===== config.mk =====
export PLATFORM = asap7
export DESIGN_NAME = counter_second_flat
export DESIGN_NICKNAME = d
export VERILOG_FILES = /design/src/rtl/counter_second_if.sv /design/src/rtl/counter_second.sv /design/src/flat_wrapper.sv
export SDC_FILE = /design/constraint.sdc
export NUM_CORES = 1
export LEC_CHECK = 0
export ABC_CLOCK_PERIOD_IN_PS = 550
export BUFFER_PORTS_ARGS = -buffer_cell BUFx2_ASAP7_75t_R
export CAP_MARGIN = 15
export CORE_UTILIZATION = 51
export CORNER = TC
export CTS_BUF_LIST = BUFx8_ASAP7_75t_R BUFx16f_ASAP7_75t_R
export DETAILED_ROUTE_END_ITERATION = 8
export PLACE_DENSITY = 0.8
export SYNTH_ARGS = -nofsm -noshare
export SYNTH_HDL_FRONTEND = slang
export SYNTH_SLANG_ARGS = --single-unit

===== constraint.sdc =====
# times in ps, capacitances in fF
create_clock -name clk -period 550 [get_ports clk]
set_input_delay 27.5 -clock clk [delete_from_list [all_inputs] [get_ports clk]]
set_output_delay 27.5 -clock clk [all_outputs]
set_load 1 [all_outputs]

===== src/rtl/counter_second_if.sv =====
// counter_second_if: control/status bundle between the seconds counter and its driver.
interface counter_second_if;
  logic       en;
  logic [6:0] set_numb_sec;
  logic       load;
  logic [6:0] load_val;
  logic       sec_tick;
  logic       minute_clk;
  logic [6:0] second_w;
  modport master (output en, set_numb_sec, load, load_val, input sec_tick, minute_clk, second_w);
  modport slave (input en, set_numb_sec, load, load_val, output sec_tick, minute_clk, second_w);
endinterface


===== src/rtl/counter_second.sv =====
// counter_second: divides clk into one-second ticks, counts 0..lim, strobes minute_clk on wrap.
module counter_second #(
  parameter int unsigned CLK_DIV = 50_000_000,
  parameter int unsigned DIV_W = 32
) (
  input logic clk,
  input logic rst,
  counter_second_if.slave bus
);
  localparam logic [DIV_W-1:0] TERM = DIV_W'(CLK_DIV - 1);
  logic [DIV_W-1:0] presc_q, presc_d;
  logic [6:0] sec_q, sec_d, lim, load_sat;
  logic tick_q, tick_d, min_q, min_d, term, wrap;
  assign lim = (bus.set_numb_sec >= 7'd1 && bus.set_numb_sec <= 7'd59) ? bus.set_numb_sec : 7'd59;
  assign load_sat = bus.load_val > lim ? lim : bus.load_val;
  assign term = presc_q == TERM;
  assign wrap = sec_q >= lim;
  // priority: disable > load > tick > idle; strobes are only ever set by a real tick
  always_comb begin
    presc_d = (!bus.en || bus.load || term) ? '0 : presc_q + 1'b1;
    sec_d = !bus.en ? 7'd0 : bus.load ? load_sat : term ? (wrap ? 7'd0 : sec_q + 7'd1) : sec_q;
    tick_d = bus.en && !bus.load && term;
    min_d = tick_d && wrap;
  end
  always_ff @(posedge clk or negedge rst)
    if (!rst) begin
      presc_q <= '0;
      sec_q <= '0;
      tick_q <= 1'b0;
      min_q <= 1'b0;
    end else begin
      presc_q <= presc_d;
      sec_q <= sec_d;
      tick_q <= tick_d;
      min_q <= min_d;
    end
  assign bus.sec_tick = tick_q;
  assign bus.minute_clk = min_q;
  assign bus.second_w = sec_q;
endmodule


===== src/flat_wrapper.sv =====
// flat-port wrapper written by rule: the top's interface ports become plain ports
module counter_second_flat 
#(
  parameter int unsigned CLK_DIV = 50_000_000,
  parameter int unsigned DIV_W = 32
)
  (clk, rst, bus_en, bus_set_numb_sec, bus_load, bus_load_val, bus_sec_tick, bus_minute_clk, bus_second_w);
  counter_second_if bus_i ();
  input logic clk;
  input logic rst;
  input wire logic [$bits(bus_i.en)-1:0] bus_en;
  input wire logic [$bits(bus_i.set_numb_sec)-1:0] bus_set_numb_sec;
  input wire logic [$bits(bus_i.load)-1:0] bus_load;
  input wire logic [$bits(bus_i.load_val)-1:0] bus_load_val;
  output wire logic [$bits(bus_i.sec_tick)-1:0] bus_sec_tick;
  output wire logic [$bits(bus_i.minute_clk)-1:0] bus_minute_clk;
  output wire logic [$bits(bus_i.second_w)-1:0] bus_second_w;
  assign bus_i.en = bus_en;
  assign bus_i.set_numb_sec = bus_set_numb_sec;
  assign bus_i.load = bus_load;
  assign bus_i.load_val = bus_load_val;
  assign bus_sec_tick = bus_i.sec_tick;
  assign bus_minute_clk = bus_i.minute_clk;
  assign bus_second_w = bus_i.second_w;
  counter_second #(.CLK_DIV(CLK_DIV), .DIV_W(DIV_W)) u_core (.clk(clk), .rst(rst), .bus(bus_i));
endmodule

# Word-level counts from Yosys, hierarchy flattened
# Cells that the tools add are included.
[op_classes] n_eq_ne=2 n_mux=7 n_reduce_logical=8 order_cmp=4 n_addsub=2
[op_table] cell="$mux W7" count=6
[op_table] cell="$add A32 B1 Y32 const B" count=1
[op_table] cell="$eq A32 B26 Y1 const B" count=1
[op_table] cell="$mux W32" count=1
[op_table] cell="$add A7 B1 Y7 const B" count=1
[op_table] cell="$ge A7 B1 Y1 const B" count=1
[op_table] cell="$ge A7 B7 Y1" count=1
[op_table] cell="$gt A7 B7 Y1" count=1
[op_table] cell="$le A7 B6 Y1 const B" count=1
[op_table] cell="$logic_and A1 B1 Y1" count=4
[op_table] cell="$ne A3 B1 Y1 const B" count=1
[op_table] cell="$logic_not A1 Y1" count=2
[op_table] cell="$logic_or A1 B1 Y1" count=2
[word_totals] regBits=41 input_bits=18

# Logic depth before layout (Yosys ltp)
# Gate-level depths: netlist of run 1.
[logic_depth] word_depth=8 depth_mapped=9 ltp_nobuf=7

# Worst setup path before layout of run 1
# OpenSTA, ideal clock, no wires.
[synth_path] path_kind="flip-flop to flip-flop" start="register u_core.presc_q[0]" end="register u_core.presc_q[31]" stages_incl_launch_ff=8 setup_slack_ps=145.8 t_arrival_ps=385.4 t_required_ps=531.2 path_cell_list="DFFASRHQNx1 > OR5x1 > OR4x1 > OR3x1 > OR5x1 > OR3x1 > XOR2x2 > AND2x2"
[synth_via] elab_chain_cells=3
[synth_lines] item="from (decl)" line="counter_second.sv:11" text="logic [DIV_W-1:0] presc_q, presc_d;"
[synth_lines] item="from (signal assigned)" line="counter_second.sv:32" text="presc_q <= presc_d;"
[synth_lines] item="parallel branches: the longest is 2 deep, another holds $add A32 B1 Y32"
[synth_lines] item="$mux W32 (*)" line="counter_second.sv:20" text="presc_d = (!bus.en || bus.load || term) ? '0 : presc_q + 1'b1;"
[synth_lines] item="named net u_core.presc_d[31]" line="counter_second.sv:11"
# Mark *: on every way through the listed nets, which the timed path passes.
# A chain may end at the register's enable or synchronous reset.

# Worst setup path in the final report of run 1
# Same ends and word-level chain as after synthesis.

==> flow_summary.ini, run 1 <==
[setup_path]
rr_endpoint = u_core.presc_q[31]
cp_max_fo = 7
required_ps = 582
critical_path_arrival_ps = 457
cpMaxStageDelayCell = DFFASRHQNx1
crit_type = flop to flop
end_kind = flop
r2r_start = u_core.presc_q[0]
rr_worst_depth = 7
cp_cell_sequence = OR5x1 > OR4x1 > OR3x1 > OR5x1 > OR3x1 > XOR2x2 > AND2x2
max_stage_delay_ps = 75
r2r_setup_slack_ps = 125
worstSetupStartpointType = flop

[route]
drtPass1Iterations = 4
wl_per_cell_um = 1.708
antenna_left = 0
totalWireLength_um = 685
drcViolationCount = 0
via_per_inst = 7.042
drt_iter0_drc = 125
routed-via-count = 2824

[placed_design]
dpl.hpwl_um = 509.3
port_buffers = 25
place.gp.congestion = 0.5732
dp_slack_ps = 126.5

[sta]
min_period_ps = 424.9
holdWs_ps = 4.314
fin_setup_tns_ps = 0
hold_viol_final = 0
rsz0062_at_grt = no
fmax_mhz = 2353
period_share = 0.7726
skew_ps = 3.653
setup_viol = 0
setup_ws_ps = 125.1
slew_headroom = 0.4427
drv_slew = 0
worst_pin_slew_ps = 178.3

[synthesis]
yosysSeqAreaShare = 0.3994
synth_cell_types = 37
yosysWarnings = 1
synthCells = 275
syn_area_um2 = 37.97
ys_ff_latch = 40
syn_avg_cell_area_um2 = 0.1381
async_flop_share = 1.000
synthFlopType = DFFASRHQNx1

[cts]
clk_latency_ps = 49
clk_path_buf_depth = 2
clock_sinks = 40
cts_tree = built
ctsResizeCount = 0
path_clk_slew_ps = 18
h-tree-depth = 2
cts_buffers = 5
cts_hold_buf = 0
ctsRootBufferMaster = BUFx8
cts_setup_buffers = 0

[layout]
layout_common_cells = 40 x DFFASRHQNx1, 40 x TIEHIx1, 31 x AND3x1
diodes = 0
nets = 356
area_delta_synth_final_pct = 14.71
drive_gt1_frac = 0.2861

[die]
core_um2 = 71.86
die_w_um = 10.63
rows = 31
die_y_um = 10.63
initial_core_util = 0.5283
io_pins = 27
fp.dieArea_um2 = 113.0

[power_and_ir_drop]
leakage_uw = 0.02862
peakVddDrop_mv = 1.113
pwr_density_cell_mw_per_mm2 = 3556

[global_route]
grt_util_all_layers = 0.07721
grt_pass1_wl_um = 1146
grt_pass1_vias = 2569
overflow = 0
grt_max_degree = 41

[worst_hold_path]
min_path_type = input pin to async pin

[flow_run]
drv_cap = 0

[outcome]
status = finished clean
layer usage:
layer	track usage	vias to the layer above	part of all wire	routed length, um
M2	0.1789	1574	0.38	259
M5	0.02605	0	0.029	20
M6	0	0	0	0
M7	0	-	0	0
M4	0.01778	22	0.091	62
M3	0.1537	154	0.50	342
M1	-	1074	-	-
registers in the layout, summed over array words and instances (netlist names):
register,flops
u_core.bus.sec_tick,1
u_core.presc_q,32
u_core.bus.minute_clk,1
u_core.bus.second_w,6
critical path, delay by kind of cell, from the launching register on:
family                    cells  cell delay, ps
and+or+nand+nor               6             297
DFF                           1              75
xor gates and xnor gates      1              35
synth_stat cells, drive strengths merged (2+ instances only):
library cell  instances  area [um2]
INV                  25       1.094
AO22                  3      0.3937
OA21                  8      0.8165
AND4                  7      0.7436
NOR2                  6      0.5249
XNOR2                 2      0.3208
AOI22                 3      0.4374
OR2                  16       1.400
AO21                  7      0.6124
DFFASRHQN            40       15.16
OR3                  15       1.312
XOR2                  5      0.8019
AOI21                 4      0.4666
OAI21                 7      0.8165
AO221                 7       1.050
OR4                   9      0.9477
AND2                 14       1.225
AND5                  3      0.3499
OR5                   5      0.5832
AO211                 2      0.4666
BUF                   8      0.8019
OA211                 9       1.050
NAND2                30       2.624
AND3                 31       2.712
worst max-delay path by stage:
stage | from | end | slack, ps
final | u_core.presc_q[0] | u_core.presc_q[31] | 125
after global routing | u_core.presc_q[0] | u_core.presc_q[31] | 119
after CTS | u_core.presc_q[0] | u_core.presc_q[31] | 126
after detailed placement | u_core.presc_q[0] | u_core.presc_q[31] | 126
after global placement | u_core.presc_q[0] | u_core.presc_q[31] | 131
after floorplan | u_core.presc_q[0] | u_core.presc_q[31] | 146
cell families (layout without fill, tap and decap cells):
group	after synthesis	count (layout)	synth area share
AO/OA/AOI/OAI	55	55	0.1839
flip-flops	40	40	0.3994
adder cells (fa/ha/maj)	1	1	0.003456
buffers and inverters	33	58	0.04992
AND/OR/NAND/NOR	137	137	0.3314
other	2	41	0.002304
XOR/XNOR	7	7	0.02957
stage by stage:
step                        util  cells  total power (uW)  area [um2]
after global placement    0.5914    393             93.58       42.50
after CTS                 0.6060    401             155.3       43.55
after detailed placement  0.5914    393             93.88       42.50
final                     0.6060    401             154.9       43.55
after floorplan                -    314             84.82       39.67
after global routing      0.6060    401             160.1       43.55
cell type report:
class                      instances  area, um2
tap                               62      1.808
tie                               41      1.793
multi-input combinational        200      20.82
timing repair buffer              25      1.823
clock buffer                       5     0.8748
sequential                        40      15.16
inverter                          25      1.094
fill                             377      28.31
clock inverter                     3     0.1750
power breakdown:
| group | internal, uW | leakage [uW] | switching, uW | total, uW |
|---|---|---|---|---|
| Combinational | 16.7 | 0.0215 | 21.6 | 38.4 |
| Clock | 32.5 | 0.00135 | 29.4 | 61.9 |
| Sequential | 52.3 | 0.00577 | 2.33 | 54.6 |
| Total | 101 | 0.0286 | 53.4 | 155 |
(Power assumes the default switching activity.)
==> run 2: changes to the inputs <==
--- a/config.mk
+++ b/config.mk
@@ -5,14 +5,15 @@
 export SDC_FILE = /design/constraint.sdc
 export NUM_CORES = 1
 export LEC_CHECK = 0
-export ABC_CLOCK_PERIOD_IN_PS = 550
+export ABC_AREA = 1
+export ABC_CLOCK_PERIOD_IN_PS = 390
 export BUFFER_PORTS_ARGS = -buffer_cell BUFx2_ASAP7_75t_R
 export CAP_MARGIN = 15
 export CORE_UTILIZATION = 51
 export CORNER = TC
 export CTS_BUF_LIST = BUFx8_ASAP7_75t_R BUFx16f_ASAP7_75t_R
 export DETAILED_ROUTE_END_ITERATION = 8
-export PLACE_DENSITY = 0.8
+export PLACE_DENSITY = 0.82
 export SYNTH_ARGS = -nofsm -noshare
 export SYNTH_HDL_FRONTEND = slang
 export SYNTH_SLANG_ARGS = --single-unit
==> constraint.sdc (replaced) <==
# times in ps, capacitances in fF
create_clock -name clk -period 390 [get_ports clk]
set_input_delay 19.5 -clock clk [delete_from_list [all_inputs] [get_ports clk]]
set_output_delay 19.5 -clock clk [all_outputs]
set_load 1 [all_outputs]
==> run 2 against run 1 <==
  * The flow now finishes with violations (hold timing)
  * Critical path depth up 4
  * Die area up 14%
  * Sequential cell count unchanged
  * Combinational power up 70%
  * Via count up 7.4%
  * Sequential share of layout area down 5.1 points
  * Wire length up 8.5%
  * Cell area up 17%
  * Final cell count up 21%
  * Count of clock-buffer cells in the layout unchanged
  * Critical path type unchanged
  * Critical endpoint is now u_core.presc_q[24]
  * Largest cell class unchanged
==> flow_summary.ini, run 2 <==
[sta]
setup_viol = 0
drv_slew = 0
rsz0062_at_grt = no
min_period_ps = 374.5
skew_ps = 3.046
worst_pin_slew_ps = 178.5
fmax_mhz = 2670
slew_headroom = 0.4423
holdWs_ps = -1.020
hold_viol_final = 1
period_share = 0.9604
fin_setup_tns_ps = 0

[layout]
final_common_cell = INVx1
drive_gt1_frac = 0.2100
area_delta_synth_final_pct = 14.47
largest_reg_flops = 32
final_cells = 487
layout_common_cells = 58 x INVx1, 43 x NAND2x1, 40 x DFFASRHQNx1, 40 x TIEHIx1, 38 x NOR2x1
fin_util = 0.5978
nets = 436
diodes = 0
regMostFlops = u_core.presc_q

[route]
antenna_left = 0
routed-via-count = 3034
via_per_inst = 6.230
wl_m2_um = 287
wl_per_cell_um = 1.526
top_layer = M5
drtPass1Iterations = 3
drcViolationCount = 0
totalWireLength_um = 743
wl_m3_um = 375
drt_iter0_drc = 131
m4WireLength_um = 47

[die]
core_um2 = 85.26
io_pins = 27
fp.dieArea_um2 = 128.7
die_w_um = 11.34
rows = 34
initial_core_util = 0.5222
die_y_um = 11.34

[synthesis]
yosysWarnings = 1
yosysMostFrequentCell = INVx1
synth_top_area_cell = DFFASRHQNx1
synthSimpleGateAreaFrac = 0.3671
synth_cell_types = 32
synthTopCellsByArea = DFFASRHQNx1 34%, NAND2x1 8.4%, NOR2x1 7.5%
synth_xor_xnor_area_share = 0.05763
async_flop_share = 1.000
synth_compound_area_frac = 0.1578
synth_common_cells = 58 x INVx1, 43 x NAND2x1, 40 x DFFASRHQNx1
syn_avg_cell_area_um2 = 0.1276
synthFlopType = DFFASRHQNx1
ys_ff_latch = 40
synth_top_area_share = 0.3405
synthCells = 349
syn_area_um2 = 44.53
yosysSeqAreaShare = 0.3405
synth_comb_area_leader = simple AND/OR/NAND/NOR gates
synth_fa_ha_area_frac = 0

[power_and_ir_drop]
share_comb_of_total_power = 0.285
peakVddDrop_mv = 1.996
p_seq_frac = 0.323
p_sw_uw = 87.06
p_int_uw = 142.4
sw_frac_of_total = 0.3794
leakage_uw = 0.03313
pwr_density_cell_mw_per_mm2 = 4502
pwr-share-clk = 0.392

[setup_path]
crit_end = u_core.presc_q[24]
rr_endpoint = u_core.presc_q[24]
r2r_setup_slack_ps = 15
max_stage_delay_ps = 69
critical_path_arrival_ps = 408
r2r_start = u_core.presc_q[1]
crit_type = flop to flop
required_ps = 424
startpoint = u_core.presc_q[1]
cpMaxStageDelayCell = DFFASRHQNx1
end_kind = flop
cp_cell_sequence = OR4x1 > OR3x1 > NOR2x2 > AND3x4 > NAND2x2 > NOR2x2 > NAND2x2 > INVx1 > NAND2x1 > NAND2x1 > AND2x2
rr_worst_depth = 11
cp_max_fo = 7
worstSetupStartpointType = flop

[worst_hold_path]
min_path_type = input pin to async pin

[outcome]
status = finished, violations left
violations = hold timing

[global_route]
grt_pass1_wl_um = 1280
grt_max_degree = 41
grt_util_all_layers = 0.07711
grt_pass1_vias = 2992
overflow = 0

[cts]
ctsRootBufferMaster = BUFx8
clk_latency_ps = 49
h-tree-depth = 2
cts_tree = built
path_clk_slew_ps = 17
clock_sinks = 40
clk_path_buf_depth = 2
cts_hold_buf = 0
cts_buffers = 5

[placed_design]
placed_cells = 478
dpl.hpwl_um = 605.8
port_buffers = 25
place.gp.congestion = 0.5428

[flow_run]
drv_cap = 0
[run 2: changes by cell type in the layout (fill, tap and decap cells not counted), moves of 6 or more]
cell     delta
OAI21x1    +16
OA211x2     -9
INVx1      +32
NAND2x1    +13
NOR2x1     +32
OR3x1       -8
AND3x1     -12
NOR3x1      +8
XOR2x2      +9
AOI21x1    +19
OR2x2      -14
NAND3x1     +6
[run 2: how the worst min path moves through the flow]
stage,startpoint,endpoint,slack (ps),cells past startpoint
after global placement,rst,u_core.presc_q[28],57,1
after CTS,rst,u_core.presc_q[28],4,1
after detailed placement,rst,u_core.presc_q[28],58,1
final,rst,u_core.presc_q[28],-1,1
after global routing,rst,u_core.presc_q[27],6,1
after floorplan,rst,u_core.bus.minute_clk,-2,0
[run 2: repair_timing]
item | in CTS | in global routing
setup endpoints to repair | 0 | 1
setup buffers | 0 | 1
endpoints found under the hold margin | 0 | 0
gates resized for setup | 0 | 0
[run 2: layout make-up]
cell class              instances  area (um2)
inverters                      63       2.829
well taps                      68       1.983
clock buffers                   5      0.8748
fillers                       441       34.29
flip-flops and latches         40       15.16
clock inverters                 3      0.2187
tie cells                      41       1.793
repair buffers                 29       2.172
multi-input cells             238       25.94
[run 2: power by group through the flow]
| stage | Clock (uW) | Sequential, uW | Combinational, uW |
|---|---|---|---|
| floorplan | 0 | 75.6 | 52.9 |
| global placement | 0 | 75.9 | 64.7 |
| detailed placement | 0 | 76.0 | 65.3 |
| CTS | 91.0 | 74.2 | 65.5 |
| global route | 94.3 | 74.3 | 68.9 |
| finish | 89.9 | 74.2 | 65.4 |
[run 2: worst max-delay path: cells and delay by family (launching register included)]
family | cells | cell delay [ps]
DFF | 1 | 69
buffers and inverters | 1 | 22
and+or+nand+nor | 10 | 265
[run 2: logic make-up (layout without fill, tap and decap cells)]
kind of cell              after synthesis  count (layout)
buffers and inverters                  69             100
DFF                                    40              40
and+or+nand+nor                       159             159
xor gates and xnor gates               16              16
AOI/OAI and AO/OA                      63              63
other                                   2              41
[run 2: metrics by stage]
step / power, uW / area (um2) / setup slack [ps]
2_1_floorplan: 128.6 / 46.23 / 38.42
3_3_place_gp: 140.6 / 49.79 / 25.61
5_1_grt: 237.4 / 50.97 / 0.9212
6_report: 229.5 / 50.97 / 15.45
4_1_cts: 230.8 / 50.88 / 15.20
3_5_place_dp: 141.4 / 49.79 / 17.92
[run 2: layer usage]
layer	vias up	GRT usage
M1	1207	-
M4	31	0.01317
M5	0	0.02965
M7	-	0
M6	0	0
M2	1658	0.1768
M3	138	0.1570
==> run 3: changes to the inputs <==
--- a/config.mk
+++ b/config.mk
@@ -13,7 +13,7 @@
 export CORNER = TC
 export CTS_BUF_LIST = BUFx8_ASAP7_75t_R BUFx16f_ASAP7_75t_R
 export DETAILED_ROUTE_END_ITERATION = 8
-export PLACE_DENSITY = 0.82
+export PLACE_DENSITY = 0.7
 export SYNTH_ARGS = -nofsm -noshare
 export SYNTH_HDL_FRONTEND = slang
 export SYNTH_SLANG_ARGS = --single-unit
==> run 3 against run 2 <==
  * The flow now finishes without violations
  * Worst setup slack gained 1.1 ps
  * Sequential share of layout area grew 0.15 points
  * Clock skew shrank 0.35 ps
  * Global-route usage shrank 0.058 points
  * Core utilization shrank 0.29 points
  * Sequential cell count is the same
  * Worst hold slack gained 2.2 ps
  * Non-clock buffer count shrank 2
  * Die area is the same
  * Register-to-register slack is essentially flat
  * Largest power group unchanged
==> flow_summary.ini, run 3 (same netlist as run 2, synthesis figures left out) <==
[setup_path]
required_ps = 422
cp_max_fo = 7
r2r_setup_slack_ps = 17
rr_endpoint = u_core.presc_q[24]
end_kind = flop
critical_path_arrival_ps = 405
r2r_start = u_core.presc_q[0]
rr_worst_depth = 11
worstSetupStartpointType = flop
crit_type = flop to flop

[cts]
cts_hold_buf = 0
cts_setup_buffers = 0
ctsResizeCount = 0
h-tree-depth = 2
cts_tree = built
clock_sinks = 40
clk_latency_ps = 48
ctsRootBufferMaster = BUFx8
clk_path_buf_depth = 2
cts_buffers = 5
path_clk_slew_ps = 16

[route]
antenna_left = 0
drt_iter0_drc = 51
drcViolationCount = 0
totalWireLength_um = 727
drtPass1Iterations = 3
via_per_inst = 6.126
routed-via-count = 2965
wl_per_cell_um = 1.502

[layout]
final_common_cell = INVx1
largest_reg_flops = 32
n_fill_cell = 501
diodes = 0
regMostFlops = u_core.presc_q
nets = 434
area_delta_synth_final_pct = 13.92
layout_common_cells = 58 x INVx1, 43 x NAND2x1, 40 x DFFASRHQNx1, 40 x TIEHIx1, 38 x NOR2x1
drive_gt1_frac = 0.2043
regArea_um2 = 15.16
multiInputGateArea_um2 = 25.94
final_cells = 484

[global_route]
grt_max_degree = 41
grt_pass1_wl_um = 1264
overflow = 0
grt_pass1_vias = 2815
grt_util_all_layers = 0.07653

[die]
io_pins = 27
die_w_um = 11.34
core_um2 = 85.26
die_y_um = 11.34
initial_core_util = 0.5222
rows = 34
fp.dieArea_um2 = 128.7

[sta]
skew_ps = 2.692
slew_headroom = 0.4576
drv_slew = 0
setup_viol = 0
hold_viol_final = 0
worst_pin_slew_ps = 173.6
min_period_ps = 373.5
rsz0062_at_grt = no
period_share = 0.9577
setup_ws_ps = 16.51
fin_setup_tns_ps = 0
fmax_mhz = 2677

[placed_design]
placed_cells = 477
port_buffers = 25
dp_slack_ps = 19.56
dpl.hpwl_um = 593.6
place.gp.congestion = 0.5171

[worst_hold_path]
min_path_type = input pin to async pin

[outcome]
status = finished clean

[power_and_ir_drop]
peakVddDrop_mv = 1.787
leakage_uw = 0.03280
pwr_density_cell_mw_per_mm2 = 4435

[flow_run]
drv_cap = 0
## run 3: changes by cell type in the layout (fill, tap and decap cells not counted)
cell / change
BUFx3: -2
INVx3: -1
## run 3: metal layers
metal,vias up,routed length (um),share of wire,GRT usage
M7,-,0,0,0
M2,1614,313,0.43,0.1935
M1,1202,-,-,-
M6,0,0,0,0
M5,0,17,0.023,0.01632
M4,21,54,0.074,0.02217
M3,128,341,0.47,0.1435
## run 3: final cells by class
| type | count | area share |
|---|---|---|
| tie cells | 41 | 0.03536 |
| well taps | 68 | 0.03909 |
| flip-flops and latches | 40 | 0.2989 |
| inverters | 63 | 0.05576 |
| repair buffers | 27 | 0.03938 |
| clock buffers | 5 | 0.01725 |
| clock inverters | 2 | 0.002874 |
| multi-input cells | 238 | 0.5114 |
## run 3: through the flow
| stage | utilization | total power [uW] | instance area [um2] | hold slack [ps] |
|---|---|---|---|---|
| global route | 0.5949 | 233.5 | 50.72 | 5.437 |
| CTS | 0.5949 | 226.5 | 50.72 | 3.967 |
| global placement | 0.5829 | 140.5 | 49.70 | 57.46 |
| detailed placement | 0.5829 | 141.0 | 49.70 | 57.24 |
| finish | 0.5949 | 224.9 | 50.72 | 1.143 |
| floorplan | - | 128.6 | 46.23 | -1.663 |
## run 3: power breakdown
group | internal, uW | switching [uW]
sequential | 71.4 | 2.80
combinational | 24.1 | 40.6
clock | 45.6 | 40.4
total | 141 | 83.9
## run 3: worst max path at each step
stage	startpoint	cells past startpoint	slack, ps	end
after global routing	u_core.presc_q[0]	11	2	u_core.presc_q[24]
after CTS	u_core.presc_q[0]	11	16	u_core.presc_q[24]
after detailed placement	u_core.presc_q[0]	11	20	u_core.presc_q[24]
after global placement	u_core.presc_q[0]	11	26	u_core.presc_q[24]
final	u_core.presc_q[0]	11	17	u_core.presc_q[24]
after floorplan	u_core.presc_q[2]	11	38	u_core.presc_q[24]
## run 3: worst max-delay path, stage by stage, from the launching register on
cell and delay, ps:
DFFASRHQNx1 68, OR4x1 52, OR3x1 45, NOR2x2 22
AND3x4 33, NAND2x2 19, NOR2x2 23, NAND2x2 21
INVx1 22, NAND2x1 16, NAND2x1 12, AND2x2 22
